[config.mk]
export PLATFORM = asap7
export DESIGN_NAME = instr_rom_arbiter
export DESIGN_NICKNAME = d
export VERILOG_FILES = /design/src/rtl/rom_arb_pkg.sv /design/src/rtl/rom_addr_check.sv /design/src/rtl/instr_rom_arbiter.sv
export SDC_FILE = /design/constraint.sdc
export NUM_CORES = 1
export LEC_CHECK = 0
export BUFFER_PORTS_ARGS = -buffer_cell BUFx4_ASAP7_75t_R
export CAP_MARGIN = 20
export CORE_MARGIN = 1
export CORE_UTILIZATION = 41
export CORNER = TC
export CTS_BUF_LIST = BUFx8_ASAP7_75t_R
export CTS_CLUSTER_SIZE = 14
export DETAILED_ROUTE_END_ITERATION = 8
export GPL_TIMING_DRIVEN = 0
export PLACE_DENSITY = 0.83
export SYNTH_ARGS = -nofsm -noshare
export SYNTH_HDL_FRONTEND = slang
export SYNTH_SLANG_ARGS = --single-unit
export TNS_END_PERCENT = 100
[constraint.sdc]
# times in ps, capacitances in fF
create_clock -name clk_i -period 390 [get_ports clk_i]
set_input_delay 78 -clock clk_i [delete_from_list [all_inputs] [get_ports clk_i]]
set_output_delay 78 -clock clk_i [all_outputs]
set_load 2 [all_outputs]
[src/rtl/rom_arb_pkg.sv]
// Shared definitions for the instruction ROM arbiter: the ROM window, the response
// owner encoding and the one-entry response register layout.
package rom_arb_pkg;

    localparam logic [31:0] ROM_BASE = 32'hBFC0_0000;
    localparam logic [31:0] ROM_SIZE = 32'd4096;
    localparam int unsigned RESP_DATA_WIDTH = 32;

    typedef enum logic {
        OWN_IF = 1'b0,
        OWN_LD = 1'b1
    } owner_e;

    typedef struct packed {
        logic                       valid;
        owner_e                     owner;
        logic [RESP_DATA_WIDTH-1:0] data;
        logic                       err;
    } resp_t;

endpackage

[src/rtl/rom_addr_check.sv]
// Converts an absolute requester address into a ROM byte offset and flags accesses that
// are misaligned or fall outside the ROM window.
module rom_addr_check
    import rom_arb_pkg::*;
#(
    parameter int unsigned ADDR_WIDTH = 32,
    parameter int unsigned OFF_WIDTH  = 12
) (
    input  logic [ADDR_WIDTH-1:0] addr_i,
    output logic [OFF_WIDTH-1:0]  off_o,
    output logic                  legal_o
);

    logic [31:0] off_full;

    // Addresses below the base wrap to large offsets and fail the upper-bound test.
    always_comb begin
        off_full = 32'(addr_i) - ROM_BASE;
        off_o    = off_full[OFF_WIDTH-1:0];
        legal_o  = (addr_i[1:0] == 2'b00) && (off_full <= (ROM_SIZE - 32'd4));
    end

endmodule

[src/rtl/instr_rom_arbiter.sv]
// Arbitrates the asynchronous-read ROM port between instruction fetch and the load unit,
// returning data through a one-entry registered response stage with back-pressure.
module instr_rom_arbiter
    import rom_arb_pkg::*;
#(
    parameter int unsigned ADDR_WIDTH    = 32,
    parameter int unsigned DATA_WIDTH    = 32,
    parameter int unsigned ROM_OFF_WIDTH = 12,
    parameter int unsigned STARVE_LIMIT  = 4
) (
    input  logic                     clk_i,
    input  logic                     rst_ni,

    input  logic                     if_req_i,
    input  logic [ADDR_WIDTH-1:0]    if_addr_i,
    output logic                     if_gnt_o,
    output logic                     if_rvalid_o,
    output logic [DATA_WIDTH-1:0]    if_rdata_o,
    output logic                     if_err_o,
    input  logic                     if_rready_i,

    input  logic                     ld_req_i,
    input  logic [ADDR_WIDTH-1:0]    ld_addr_i,
    output logic                     ld_gnt_o,
    output logic                     ld_rvalid_o,
    output logic [DATA_WIDTH-1:0]    ld_rdata_o,
    output logic                     ld_err_o,
    input  logic                     ld_rready_i,

    output logic [ROM_OFF_WIDTH-1:0] rom_addr_o,
    input  logic [DATA_WIDTH-1:0]    rom_dout_i
);

    localparam int unsigned CntWidth = (STARVE_LIMIT < 1) ? 1 : $clog2(STARVE_LIMIT + 1);
    localparam logic [CntWidth-1:0] StarveMax = CntWidth'(STARVE_LIMIT);

    logic [ROM_OFF_WIDTH-1:0] if_off, ld_off;
    logic                     if_legal, ld_legal;

    rom_addr_check #(
        .ADDR_WIDTH (ADDR_WIDTH),
        .OFF_WIDTH  (ROM_OFF_WIDTH)
    ) u_if_check (
        .addr_i  (if_addr_i),
        .off_o   (if_off),
        .legal_o (if_legal)
    );

    rom_addr_check #(
        .ADDR_WIDTH (ADDR_WIDTH),
        .OFF_WIDTH  (ROM_OFF_WIDTH)
    ) u_ld_check (
        .addr_i  (ld_addr_i),
        .off_o   (ld_off),
        .legal_o (ld_legal)
    );

    resp_t               resp_d, resp_q;
    logic [CntWidth-1:0] starve_d, starve_q;
    logic                owner_rready, can_accept, if_win, ld_win, win_legal;

    always_comb begin
        owner_rready = (resp_q.owner == OWN_LD) ? ld_rready_i : if_rready_i;
        // Grants are held off while reset is asserted so the outputs read as idle.
        can_accept   = rst_ni && (!resp_q.valid || owner_rready);
        if_win       = can_accept && if_req_i && !(ld_req_i && (starve_q == StarveMax));
        ld_win       = can_accept && ld_req_i && !if_win;
        win_legal    = ld_win ? ld_legal : if_legal;

        resp_d = resp_q;
        if (if_win || ld_win) begin
            resp_d.valid = 1'b1;
            resp_d.owner = ld_win ? OWN_LD : OWN_IF;
            resp_d.data  = win_legal ? RESP_DATA_WIDTH'(rom_dout_i) : '0;
            resp_d.err   = !win_legal;
        end else if (resp_q.valid && owner_rready) begin
            resp_d.valid = 1'b0;
        end

        starve_d = starve_q;
        if (ld_win) begin
            starve_d = '0;
        end else if (ld_req_i && (starve_q != StarveMax)) begin
            starve_d = starve_q + 1'b1;
        end
    end

    always_ff @(posedge clk_i or negedge rst_ni) begin
        if (!rst_ni) begin
            resp_q   <= '0;
            starve_q <= '0;
        end else begin
            resp_q   <= resp_d;
            starve_q <= starve_d;
        end
    end

    always_comb begin
        if_gnt_o    = if_win;
        ld_gnt_o    = ld_win;
        rom_addr_o  = !rst_ni ? '0 : (ld_win ? ld_off : if_off);

        if_rvalid_o = resp_q.valid && (resp_q.owner == OWN_IF);
        ld_rvalid_o = resp_q.valid && (resp_q.owner == OWN_LD);
        if_rdata_o  = if_rvalid_o ? DATA_WIDTH'(resp_q.data) : '0;
        ld_rdata_o  = ld_rvalid_o ? DATA_WIDTH'(resp_q.data) : '0;
        if_err_o    = if_rvalid_o && resp_q.err;
        ld_err_o    = ld_rvalid_o && resp_q.err;
    end

endmodule

==> results of run 1 <==
## synthesized netlist by cell type (3+ instances only)
| cell type | number |
|---|---|
| AO21x2 | 30 |
| NOR2x1 | 99 |
| OR5x1 | 4 |
| BUFx2 | 16 |
| INVx1 | 19 |
| OR3x1 | 3 |
| AND2x2 | 32 |
| BUFx6f | 4 |
| AO21x1 | 18 |
| AND3x1 | 16 |
| NAND2x1 | 5 |
| OR4x1 | 6 |
| DFFASRHQNx1 | 38 |
| AND4x1 | 3 |
## cell type report
type                    instances  area share [%]
flip-flops and latches         38            22.9
tie cells                      38            2.65
well taps                      70            3.25
plain buffers                  20            2.97
clock inverters                 2           0.139
multi-input cells             229            33.7
clock buffers                   5            1.39
inverters                      22            1.88
repair buffers                190            31.1
## where the power goes
group | internal, mW | leakage [nW] | total (mW) | switching, mW
clock network | 0.0446 | 1.24 | 0.0818 | 0.0372
logic | 0.0930 | 55.2 | 0.207 | 0.114
registers | 0.0779 | 5.52 | 0.0835 | 0.00557
## logic make-up after synthesis
family	Yosys count	share of synthesized area, %
and+or+nand+nor	172	39.9
other	1	0.114
buffers and inverters	42	7.57
AOI/OAI and AO/OA	57	15.0
DFF	38	37.4
## worst max-delay path by stage
stage | start | end | cells after the start
2_1_floorplan | resp_q[33]$_DFFE_PN0P_ | rom_addr_o[10] | 6
3_3_place_gp | rst_ni | rom_addr_o[1] | 7
3_5_place_dp | rst_ni | rom_addr_o[1] | 7
4_1_cts | resp_q[34]$_DFFE_PN0P_ | rom_addr_o[1] | 7
5_1_grt | resp_q[33]$_DFFE_PN0P_ | rom_addr_o[1] | 7
6_report | resp_q[33]$_DFFE_PN0P_ | rom_addr_o[1] | 7
## flip-flops by register name, indices dropped and copies added (netlist names)
signal and flops:
starve_q 3, resp_q 35
## stage by stage
step           TNS [ps]  cells  util [%]  worst slack, ps
2_1_floorplan         0    347         -             48.2
3_3_place_gp       -125    600      67.0            -15.7
3_5_place_dp       -143    600      67.0            -16.3
4_1_cts           -4.88    613      69.0            -2.85
5_1_grt           -75.9    614      69.2            -9.74
6_report          -10.2    614      69.2            -3.22
## timing repair
action | 4_1_cts | 5_1_grt
setup endpoints to repair | 13 | 12
pin swaps | 11 | 4
resized for setup | 18 | 2
cloned | 1 | 0
setup buffers | 5 | 1
endpoints found under the hold margin | 0 | 0
## layout by cell type (no fill, tap or decap)
master / Yosys / layout
OR3x1: 3 / 3
INVx8: 1 / 1
BUFx4f: 0 / 11
AO22x1: 1 / 1
DFFASRHQNx1: 38 / 38
AND4x2: 1 / 1
NOR2x1: 99 / 99
AND2x2: 32 / 32
NAND2x1: 5 / 5
INVx3: 1 / 1
OR2x2: 2 / 2
OA211x2: 2 / 2
OR4x1: 6 / 5
AOI21x1: 2 / 2
AND3x1: 16 / 16
BUFx4: 0 / 173
INVx6: 1 / 1
TIEHIx1: 1 / 38
OA31x2: 1 / 1
AO21x2: 30 / 30
BUFx2: 16 / 14
INVx2: 0 / 1
INVx1: 19 / 20
AO21x1: 18 / 18
OA21x2: 1 / 1
OR4x2: 1 / 2
OAI21x1: 2 / 2
AND4x1: 3 / 3
BUFx3: 0 / 5
BUFx8: 0 / 5
BUFx6f: 4 / 7
OR5x1: 4 / 4
## routing by layer
layer	global-route usage, %	vias to the layer above	part of all wire, %
M1	-	1429	-
M2	18.2	1833	32
M5	3.47	0	5.7
M6	0	0	0
M7	0	-	0
M3	19.7	269	45
M4	6.53	61	17
==> load_flow_metrics.sql, run 1 <==
INSERT INTO impl_metrics (metric_group, metric, value, unit) VALUES
('timing', 'fin_worst_skew', '2.57', 'ps'),
('placement', 'dpl-instance-area', '60.8', 'sq um'),
('floorplanning', 'io-pin-count', '184', ''),
('power_and_ir_drop', 'pwr_density_cell', '5920', 'nW/um^2'),
('logic_synthesis', 'syn-mean-instance-area', '0.124', 'sq um'),
('logic_synthesis', 'synth_seq_area_share', '37.4', '%'),
('timing', 'postLayoutSetupSlackWorst', '-3.22', 'ps'),
('logic_synthesis', 'ys_ff_latch', '38', ''),
('outcome', 'violations_in_the_final_reports', 'negative setup slack', ''),
('floorplanning', 'die-area', '137', 'sq um'),
('timing', 'finalWorstPathRequiredPeriod', '393', 'ps'),
('run', 'drv.max_cap_violation_count', '0', ''),
('placement', 'place_congestion', '0.649', ''),
('timing', 'timing.final.crit_share', '101', '%'),
('worst_setup_path', 'regToRegSetupSlack', '62', 'ps'),
('routing', 'drt-vias-per-instance', '5.85', ''),
('logic_synthesis', 'post_synth_main_area_contributors', 'DFFASRHQNx1 (37%), NOR2x1 (22%), AO21x2 (8.0%)', ''),
('worst_setup_path', 'critical_path.top_delay_family', 'simple AND/OR/NAND/NOR gates', ''),
('grt', 'grt_first_pass_wirelength', '1720', 'microns'),
('logic_synthesis', 'asyncSetResetFlopFracSynth', '100', '%'),
('worst_setup_path', 'startpoint_type', 'flop', ''),
('cells_and_area', 'nets', '646', ''),
('placement', 'dp_hpwl', '933', 'microns'),
('timing', 'timing.final.hold_violations', '0', ''),
('floorplanning', 'fp.dieW', '11.7', 'microns'),
('floorplanning', 'fp-row-count', '35', ''),
('routing', 'via_count_of_the_routed_design', '3592', ''),
('timing', 'timing.fmax', '2.54', 'GHz'),
('timing', 'setup_viol', '10', ''),
('routing', 'wl', '1100', 'microns'),
('timing', 'worst-slew-pin-transition', '120', 'ps'),
('routing', 'm4_wirelength', '186', 'microns'),
('logic_synthesis', 'synthesis.instances', '310', ''),
('timing', 'grt_setup_unrepaired', 'true', ''),
('power_and_ir_drop', 'totalPowerFinal', '0.372', 'mW'),
('worst_setup_path', 'timing.critical_path.arrival', '315', 'ps'),
('routing', 'dr_wl_m3', '492', 'microns'),
('cells_and_area', 'antenna_cells', '0', ''),
('outcome', 'outcome', 'finished with violations', ''),
('cts', 'clock-sinks', '38', ''),
('timing', 'slew_violations', '0', ''),
('floorplanning', 'die_h', '11.7', 'microns'),
('grt', 'globalRouteOverflowTotal', '0', ''),
('grt', 'grt.total_usage', '9.74', '%'),
('floorplanning', 'initial_util', '42.4', '%'),
('cells_and_area', 'final_layout_size_suffix_gt1_share', '53.3', '%'),
('routing', 'drtAntennaViolNets', '0', ''),
('cells_and_area', 'area_growth', '63.2', '%'),
('power_and_ir_drop', 'worst_case_vdd_ir_drop', '0.00233', 'V'),
('timing', 'whs', '46.3', 'ps'),
('cells_and_area', 'layout.area.seq', '14.4', 'sq um'),
('worst_setup_path', 'worstReg2RegEnd', 'resp_q[14]$_DFFE_PN0P_', ''),
('worst_setup_path', 'worstSetupPathType', 'flop to output port', ''),
('routing', 'detail_route.drc_violations', '0', ''),
('worst_setup_path', 'critical-path-slowest-cell', 'DFFASRHQNx1', ''),
('cts', 'clk_pin_slew', '15', 'ps'),
('cells_and_area', 'multiInputGateArea', '21.2', 'sq um'),
('cts', 'clkLatencyLatePin', '47', 'ps'),
('grt', 'via_count_of_the_first_global_routing_pass', '3725', ''),
('logic_synthesis', 'synth_top_cell_area_share', '37.4', '%'),
('worst_hold_path', 'timing.hold.worst.class', 'input pin to asynchronous set/reset pin', ''),
('placement', 'count_of_input_and_output_buffers', '183', ''),
('routing', 'dr.pass1.iters', '4', ''),
('cts', 'cts_tree', 'done', ''),
('worst_setup_path', 'crit-reg2reg-launch', 'resp_q[33]$_DFFE_PN0P_', ''),
('worst_setup_path', 'max_stage_delay', '66', 'ps'),
('worst_setup_path', 'cp-end-kind', 'output port', ''),
('cells_and_area', 'final_design_area_no_fill', '62.8', 'sq um'),
('routing', 'detailedRoute.firstIterationViolations', '107', ''),
('logic_synthesis', 'synth-main-ff-cell', 'DFFASRHQNx1', ''),
('cts', 'cts-htree-levels', '2', '');
Power figures use the tool's default switching activity.
==> run 2, diff against run 1 <==
--- a/config.mk
+++ b/config.mk
@@ -6,7 +6,6 @@
 export NUM_CORES = 1
 export LEC_CHECK = 0
 export BUFFER_PORTS_ARGS = -buffer_cell BUFx4_ASAP7_75t_R
-export CAP_MARGIN = 20
 export CORE_MARGIN = 1
 export CORE_UTILIZATION = 41
 export CORNER = TC
@@ -15,6 +14,8 @@
 export DETAILED_ROUTE_END_ITERATION = 8
 export GPL_TIMING_DRIVEN = 0
 export PLACE_DENSITY = 0.83
+export REMOVE_ABC_BUFFERS = 1
+export SKIP_CTS_REPAIR_TIMING = 1
 export SYNTH_ARGS = -nofsm -noshare
 export SYNTH_HDL_FRONTEND = slang
 export SYNTH_SLANG_ARGS = --single-unit
==> load_flow_metrics.sql, run 2 (synthesis results as in run 1) <==
INSERT INTO impl_metrics (metric_group, metric, value, unit) VALUES
('routing', 'dr_wl_m3', '461', 'microns'),
('cells_and_area', 'biggestRegsByFlops', 'resp_q (35), starve_q (3)', ''),
('cts', 'clkLatencyLatePin', '47', 'ps'),
('routing', 'detail_route.wl_per_cell', '1.77', 'microns'),
('routing', 'dr.pass1.iters', '2', ''),
('routing', 'via_count_of_the_routed_design', '3550', ''),
('cells_and_area', 'final_layout_size_suffix_gt1_share', '52.1', '%'),
('routing', 'detailedRoute.firstIterationViolations', '39', ''),
('timing', 'fin_worst_skew', '1.92', 'ps'),
('cells_and_area', 'max_flop_register', 'resp_q', ''),
('cells_and_area', 'area_growth', '59.5', '%'),
('power_and_ir_drop', 'cellLeakagePower', '59.4', 'nW'),
('routing', 'm4_wirelength', '182', 'microns'),
('worst_hold_path', 'timing.hold.worst.class', 'input pin to asynchronous set/reset pin', ''),
('grt', 'grt.total_usage', '8.98', '%'),
('floorplanning', 'die-area', '137', 'sq um'),
('run', 'drv.max_cap_violation_count', '0', ''),
('cells_and_area', 'layout.area.seq', '14.4', 'sq um'),
('placement', 'place_congestion', '0.568', ''),
('grt', 'globalRouteOverflowTotal', '0', ''),
('placement', 'dpl-instance-area', '59.5', 'sq um'),
('cells_and_area', 'nets', '627', ''),
('worst_setup_path', 'cp-end-kind', 'output port', ''),
('timing', 'timing.final.hold_violations', '0', ''),
('timing', 'setup-tns-final', '-56.2', 'ps'),
('timing', 'finalWorstPathRequiredPeriod', '397', 'ps'),
('routing', 'detail_route.wirelength.m2', '324', 'microns'),
('power_and_ir_drop', 'worst_case_vdd_ir_drop', '0.00231', 'V'),
('worst_setup_path', 'critical-path-slowest-cell', 'DFFASRHQNx1', ''),
('cts', 'cts_tree', 'done', ''),
('timing', 'postLayoutSetupSlackWorst', '-7.39', 'ps'),
('cells_and_area', 'final_design_area_no_fill', '61.4', 'sq um'),
('routing', 'detail_route.drc_violations', '0', ''),
('worst_setup_path', 'timing.critical_path.arrival', '319', 'ps'),
('grt', 'maximum_number_of_pins_on_one_net_before_global_route_repair', '68', ''),
('cts', 'cts-htree-levels', '2', ''),
('cts', 'clock-sinks', '38', ''),
('cells_and_area', 'commonest_non_fill_non_tap_cell_in_the_layout', 'BUFx4', ''),
('routing', 'drt-vias-per-instance', '5.98', ''),
('worst_setup_path', 'path_max_fanout', '8', ''),
('timing', 'timing.fmax', '2.52', 'GHz'),
('cells_and_area', 'multiInputGateArea', '21.5', 'sq um'),
('placement', 'dp_hpwl', '820', 'microns'),
('cells_and_area', 'antenna_cells', '0', ''),
('routing', 'wl', '1050', 'microns'),
('outcome', 'violations_in_the_final_reports', 'negative setup slack', ''),
('worst_setup_path', 'worstSetupPathType', 'flop to output port', ''),
('floorplanning', 'fp-row-count', '35', ''),
('cells_and_area', 'layout_common_cells', 'BUFx4 (171), NOR2x1 (99), DFFASRHQNx1 (38), TIEHIx1 (38), AND2x2 (32)', ''),
('floorplanning', 'die_h', '11.7', 'microns'),
('grt', 'grt_first_pass_wirelength', '1620', 'microns'),
('cts', 'cts_max_path_buffers', '2', ''),
('grt', 'via_count_of_the_first_global_routing_pass', '3502', ''),
('placement', 'count_of_input_and_output_buffers', '183', ''),
('cts', 'clk_pin_slew', '14', 'ps'),
('timing', 'worst-slew-pin-transition', '229', 'ps'),
('outcome', 'outcome', 'finished with violations', ''),
('timing', 'grt_setup_unrepaired', 'true', ''),
('timing', 'timing.final.crit_share', '102', '%'),
('power_and_ir_drop', 'pwr_density_cell', '6050', 'nW/um^2'),
('worst_setup_path', 'startpoint_type', 'flop', ''),
('floorplanning', 'fp.dieW', '11.7', 'microns'),
('floorplanning', 'core-area', '90.8', 'sq um'),
('worst_setup_path', 'max_stage_delay', '75', 'ps'),
('timing', 'slew_violations', '0', ''),
('timing', 'setup_viol', '11', ''),
('cts', 'cts-buffers-inserted', '5', ''),
('routing', 'drtAntennaViolNets', '0', ''),
('worst_setup_path', 'crit-reg2reg-launch', 'resp_q[33]$_DFFE_PN0P_', ''),
('worst_setup_path', 'cp.required', '312', 'ps'),
('placement', 'cell_total_after_placement', '582', ''),
('cells_and_area', 'largest_register_ff_count', '35', ''),
('power_and_ir_drop', 'totalPowerFinal', '0.371', 'mW'),
('timing', 'worst_slew_margin_rel', '28.6', '%'),
('worst_setup_path', 'crit_chain', 'NAND2x1 > OA211x2 > OR4x2 > AND3x1 > AO21x1 > BUFx4f', ''),
('cells_and_area', 'num-fill-cells', '505', ''),
('cells_and_area', 'finalNonFillerCells', '594', ''),
('floorplanning', 'initial_util', '42.4', '%'),
('floorplanning', 'io-pin-count', '184', ''),
('cts', 'cts-root-buf', 'BUFx8', ''),
('worst_setup_path', 'cp-startpoint', 'resp_q[33]$_DFFE_PN0P_', '');
==> run 2: cell type report <==
type | instances | area share [%]
clock buffers | 6 | 1.71
inverters | 22 | 1.95
multi-input cells | 231 | 34.9
flip-flops and latches | 38 | 23.5
well taps | 70 | 3.32
tie cells | 38 | 2.71
repair buffers | 188 | 31.8
repair inverters | 1 | 0.119
==> run 2: metal layers <==
metal	part of all wire (%)	vias up	track usage, %
M1	-	1395	-
M2	31	1779	16.8
M3	44	301	16.8
M4	17	75	6.55
M5	8.0	0	4.44
M6	0	0	0
M7	0	-	0
==> run 2: path summary, 6_finish.rpt <==
check | endpoint | slack [ps] | depth (start not counted)
hold reg to reg | resp_q[0]$_DFFE_PN0P_ | 78 | 3
max in group asynchronous | resp_q[22]$_DFFE_PN0P_ | 302 | 1
setup / recovery | rom_addr_o[9] | -7 | 6
min in group clk_i | resp_q[33]$_DFFE_PN0P_ | 76 | 3
setup reg to reg | resp_q[24]$_DFFE_PN0P_ | 19 | 6
hold / removal | resp_q[10]$_DFFE_PN0P_ | 54 | 1
==> run 2: worst max-delay path, delay by kind of cell, from the launching register on <==
family,cells,cell delay [ps]
buf+inv,1,20
flops,1,75
simple gates,3,106
compound gates,2,71
==> run 2: metrics by stage <==
step | setup slack, ps | hold slack (ps) | util (%)
2_1_floorplan | 8.05 | 56.8 | -
3_3_place_gp | -58.3 | 75.6 | 65.1
3_5_place_dp | -57.3 | 75.9 | 65.5
4_1_cts | -44.6 | 54.9 | 66.7
5_1_grt | -16.5 | 55.2 | 67.6
6_report | -7.39 | 54.1 | 67.6
==> run 2: power breakdown <==
group | switching (mW) | total (mW) | internal (mW)
Sequential | 0.00927 | 0.0873 | 0.0780
Clock | 0.0358 | 0.0880 | 0.0522
Combinational | 0.108 | 0.196 | 0.0878
Total | 0.153 | 0.371 | 0.218
==> run 3, diff against run 2 <==
==> constraint.sdc (replaced) <==
# times in ps, capacitances in fF
create_clock -name clk_i -period 469 [get_ports clk_i]
set_input_delay 93.8 -clock clk_i [delete_from_list [all_inputs] [get_ports clk_i]]
set_output_delay 93.8 -clock clk_i [all_outputs]
set_load 2 [all_outputs]
==> load_flow_metrics.sql, run 3 (synthesis results as in run 1) <==
INSERT INTO impl_metrics (metric_group, metric, value, unit) VALUES
('timing', 'grt_setup_unrepaired', 'false', ''),
('timing', 'fin_worst_skew', '1.89', 'ps'),
('floorplanning', 'die-area', '137', 'sq um'),
('timing', 'worst_slew_margin_rel', '8.02', '%'),
('cts', 'clock-sinks', '38', ''),
('cts', 'cts_max_path_buffers', '2', ''),
('grt', 'maximum_number_of_pins_on_one_net_before_global_route_repair', '68', ''),
('floorplanning', 'io-pin-count', '184', ''),
('power_and_ir_drop', 'pwr_density_cell', '4930', 'nW/um^2'),
('placement', 'cell_total_after_placement', '582', ''),
('worst_setup_path', 'cp.required', '375', 'ps'),
('routing', 'via_count_of_the_routed_design', '3425', ''),
('floorplanning', 'initial_util', '42.4', '%'),
('floorplanning', 'fp.dieW', '11.7', 'microns'),
('cells_and_area', 'fraction_of_the_core_area_covered_by_cells_at_the_end_of_the_flow', '66.7', '%'),
('power_and_ir_drop', 'pwr-share-comb', '51.2', '%'),
('cts', 'cts-root-buf', 'BUFx8', ''),
('power_and_ir_drop', 'totalPowerFinal', '0.299', 'mW'),
('cells_and_area', 'commonest_non_fill_non_tap_cell_in_the_layout', 'BUFx4', ''),
('timing', 'finalWorstPathRequiredPeriod', '451', 'ps'),
('cells_and_area', 'antenna_cells', '0', ''),
('routing', 'detail_route.wl_per_cell', '1.70', 'microns'),
('power_and_ir_drop', 'cellLeakagePower', '58.2', 'nW'),
('grt', 'grt.total_usage', '8.98', '%'),
('cells_and_area', 'area_growth', '57.3', '%'),
('routing', 'drt-vias-per-instance', '5.82', ''),
('placement', 'count_of_input_and_output_buffers', '183', ''),
('routing', 'detailedRoute.firstIterationViolations', '47', ''),
('floorplanning', 'die_h', '11.7', 'microns'),
('worst_setup_path', 'path_max_fanout', '14', ''),
('routing', 'dr.pass1.iters', '3', ''),
('grt', 'via_count_of_the_first_global_routing_pass', '3502', ''),
('grt', 'grt_first_pass_wirelength', '1620', 'microns'),
('timing', 'setup_viol', '0', ''),
('cts', 'cts_tree', 'done', ''),
('worst_setup_path', 'cp-end-kind', 'output port', ''),
('grt', 'globalRouteOverflowTotal', '0', ''),
('timing', 'timing.fmax', '2.22', 'GHz'),
('placement', 'dp_hpwl', '820', 'microns'),
('outcome', 'outcome', 'complete, no violations', ''),
('cts', 'cts-buffers-inserted', '5', ''),
('worst_hold_path', 'timing.hold.worst.class', 'input pin to asynchronous set/reset pin', ''),
('cells_and_area', 'largest_register_ff_count', '35', ''),
('cts', 'cts-htree-levels', '2', ''),
('cells_and_area', 'nets', '621', ''),
('cells_and_area', 'layout_common_cells', 'BUFx4 (183), NOR2x1 (99), DFFASRHQNx1 (38), TIEHIx1 (38), AND2x2 (32)', ''),
('routing', 'wl', '999', 'microns'),
('worst_setup_path', 'startpoint_type', 'flop', ''),
('timing', 'timing.final.hold_violations', '0', ''),
('timing', 'setup-tns-final', '0', 'ps'),
('routing', 'drtAntennaViolNets', '0', ''),
('power_and_ir_drop', 'clkPwrFrac', '24.5', '%'),
('cts', 'clkLatencyLatePin', '46', 'ps'),
('placement', 'place_congestion', '0.568', ''),
('cells_and_area', 'biggestRegsByFlops', 'resp_q (35), starve_q (3)', ''),
('power_and_ir_drop', 'worst_case_vdd_ir_drop', '0.00173', 'V'),
('cts', 'clk_pin_slew', '14', 'ps'),
('power_and_ir_drop', 'net-switching-power', '0.122', 'mW'),
('worst_setup_path', 'worstSetupPathType', 'flop to output port', ''),
('routing', 'detail_route.drc_violations', '0', ''),
('power_and_ir_drop', 'p_int', '0.176', 'mW'),
('cells_and_area', 'num-fill-cells', '517', ''),
('timing', 'worst-slew-pin-transition', '294', 'ps'),
('power_and_ir_drop', 'power_switching_share', '41.0', '%'),
('run', 'drv.max_cap_violation_count', '0', ''),
('floorplanning', 'core-area', '90.8', 'sq um'),
('worst_setup_path', 'timing.critical_path.arrival', '357', 'ps'),
('cells_and_area', 'max_flop_register', 'resp_q', ''),
('cells_and_area', 'finalNonFillerCells', '588', ''),
('timing', 'timing.final.crit_share', '96.1', '%'),
('timing', 'slew_violations', '0', ''),
('power_and_ir_drop', 'share_seq_of_total_power', '24.3', '%'),
('floorplanning', 'fp-row-count', '35', ''),
('cells_and_area', 'final_layout_size_suffix_gt1_share', '51.0', '%');
-- run 3: path summary, 6_finish.rpt --
check	cells past startpoint	slack (ps)	endpoint	start
hold reg to reg	1	75	resp_q[33]$_DFFE_PN0P_	resp_q[33]$_DFFE_PN0P_
min in group clk_i	1	75	resp_q[33]$_DFFE_PN0P_	resp_q[33]$_DFFE_PN0P_
setup reg to reg	6	44	resp_q[12]$_DFFE_PN0P_	resp_q[33]$_DFFE_PN0P_
hold / removal	1	70	resp_q[0]$_DFFE_PN0P_	rst_ni
max in group asynchronous	1	365	resp_q[22]$_DFFE_PN0P_	rst_ni
setup / recovery	6	18	rom_addr_o[5]	resp_q[33]$_DFFE_PN0P_
-- run 3: worst max-delay path: stages (launching register included) --
cell and delay, ps:
DFFASRHQNx1 79, NAND2x1 14, OA211x2 43, OR4x1 77, INVx3 41, AO21x1 27
BUFx4 26
-- run 3: per-layer routing --
layer / share of wire [%] / track usage [%] / vias to the layer above / wire (microns)
M1: - / - / 1378 / -
M2: 31 / 16.8 / 1707 / 309
M3: 44 / 16.8 / 265 / 435
M4: 17 / 6.55 / 75 / 169
M5: 8.3 / 4.44 / 0 / 83
M6: 0 / 0 / 0 / 0
M7: 0 / 0 / - / 0
-- run 3: final cells by class --
| class | instances | area [sq um] | area share [%] |
|---|---|---|---|
| tap | 70 | 2.04 | 3.37 |
| tie | 38 | 1.66 | 2.75 |
| sequential | 38 | 14.4 | 23.8 |
| multi-input combinational | 229 | 21.1 | 34.9 |
| clock buffer | 6 | 1.05 | 1.73 |
| timing repair buffer | 185 | 19.1 | 31.5 |
| inverter | 22 | 1.17 | 1.93 |
-- run 3: stage by stage --
stage	hold slack, ps	area [sq um]	worst slack (ps)
final	69.9	60.6	18.3
after global routing	71.1	60.6	6.81
after CTS	70.7	60.6	18.6
after detailed placement	75.9	59.5	5.88
after global placement	75.6	59.1	4.91
after floorplan	71.6	38.4	71.2
-- run 3: power groups by stage --
stage	clock (mW)	sequential [mW]	combinational, mW
final	0.0731	0.0727	0.153
after global routing	0.0774	0.0732	0.161
after CTS	0.0745	0.0726	0.153
after detailed placement	0	0.0739	0.153
after global placement	0	0.0738	0.142
after floorplan	0	0.0730	0.0924
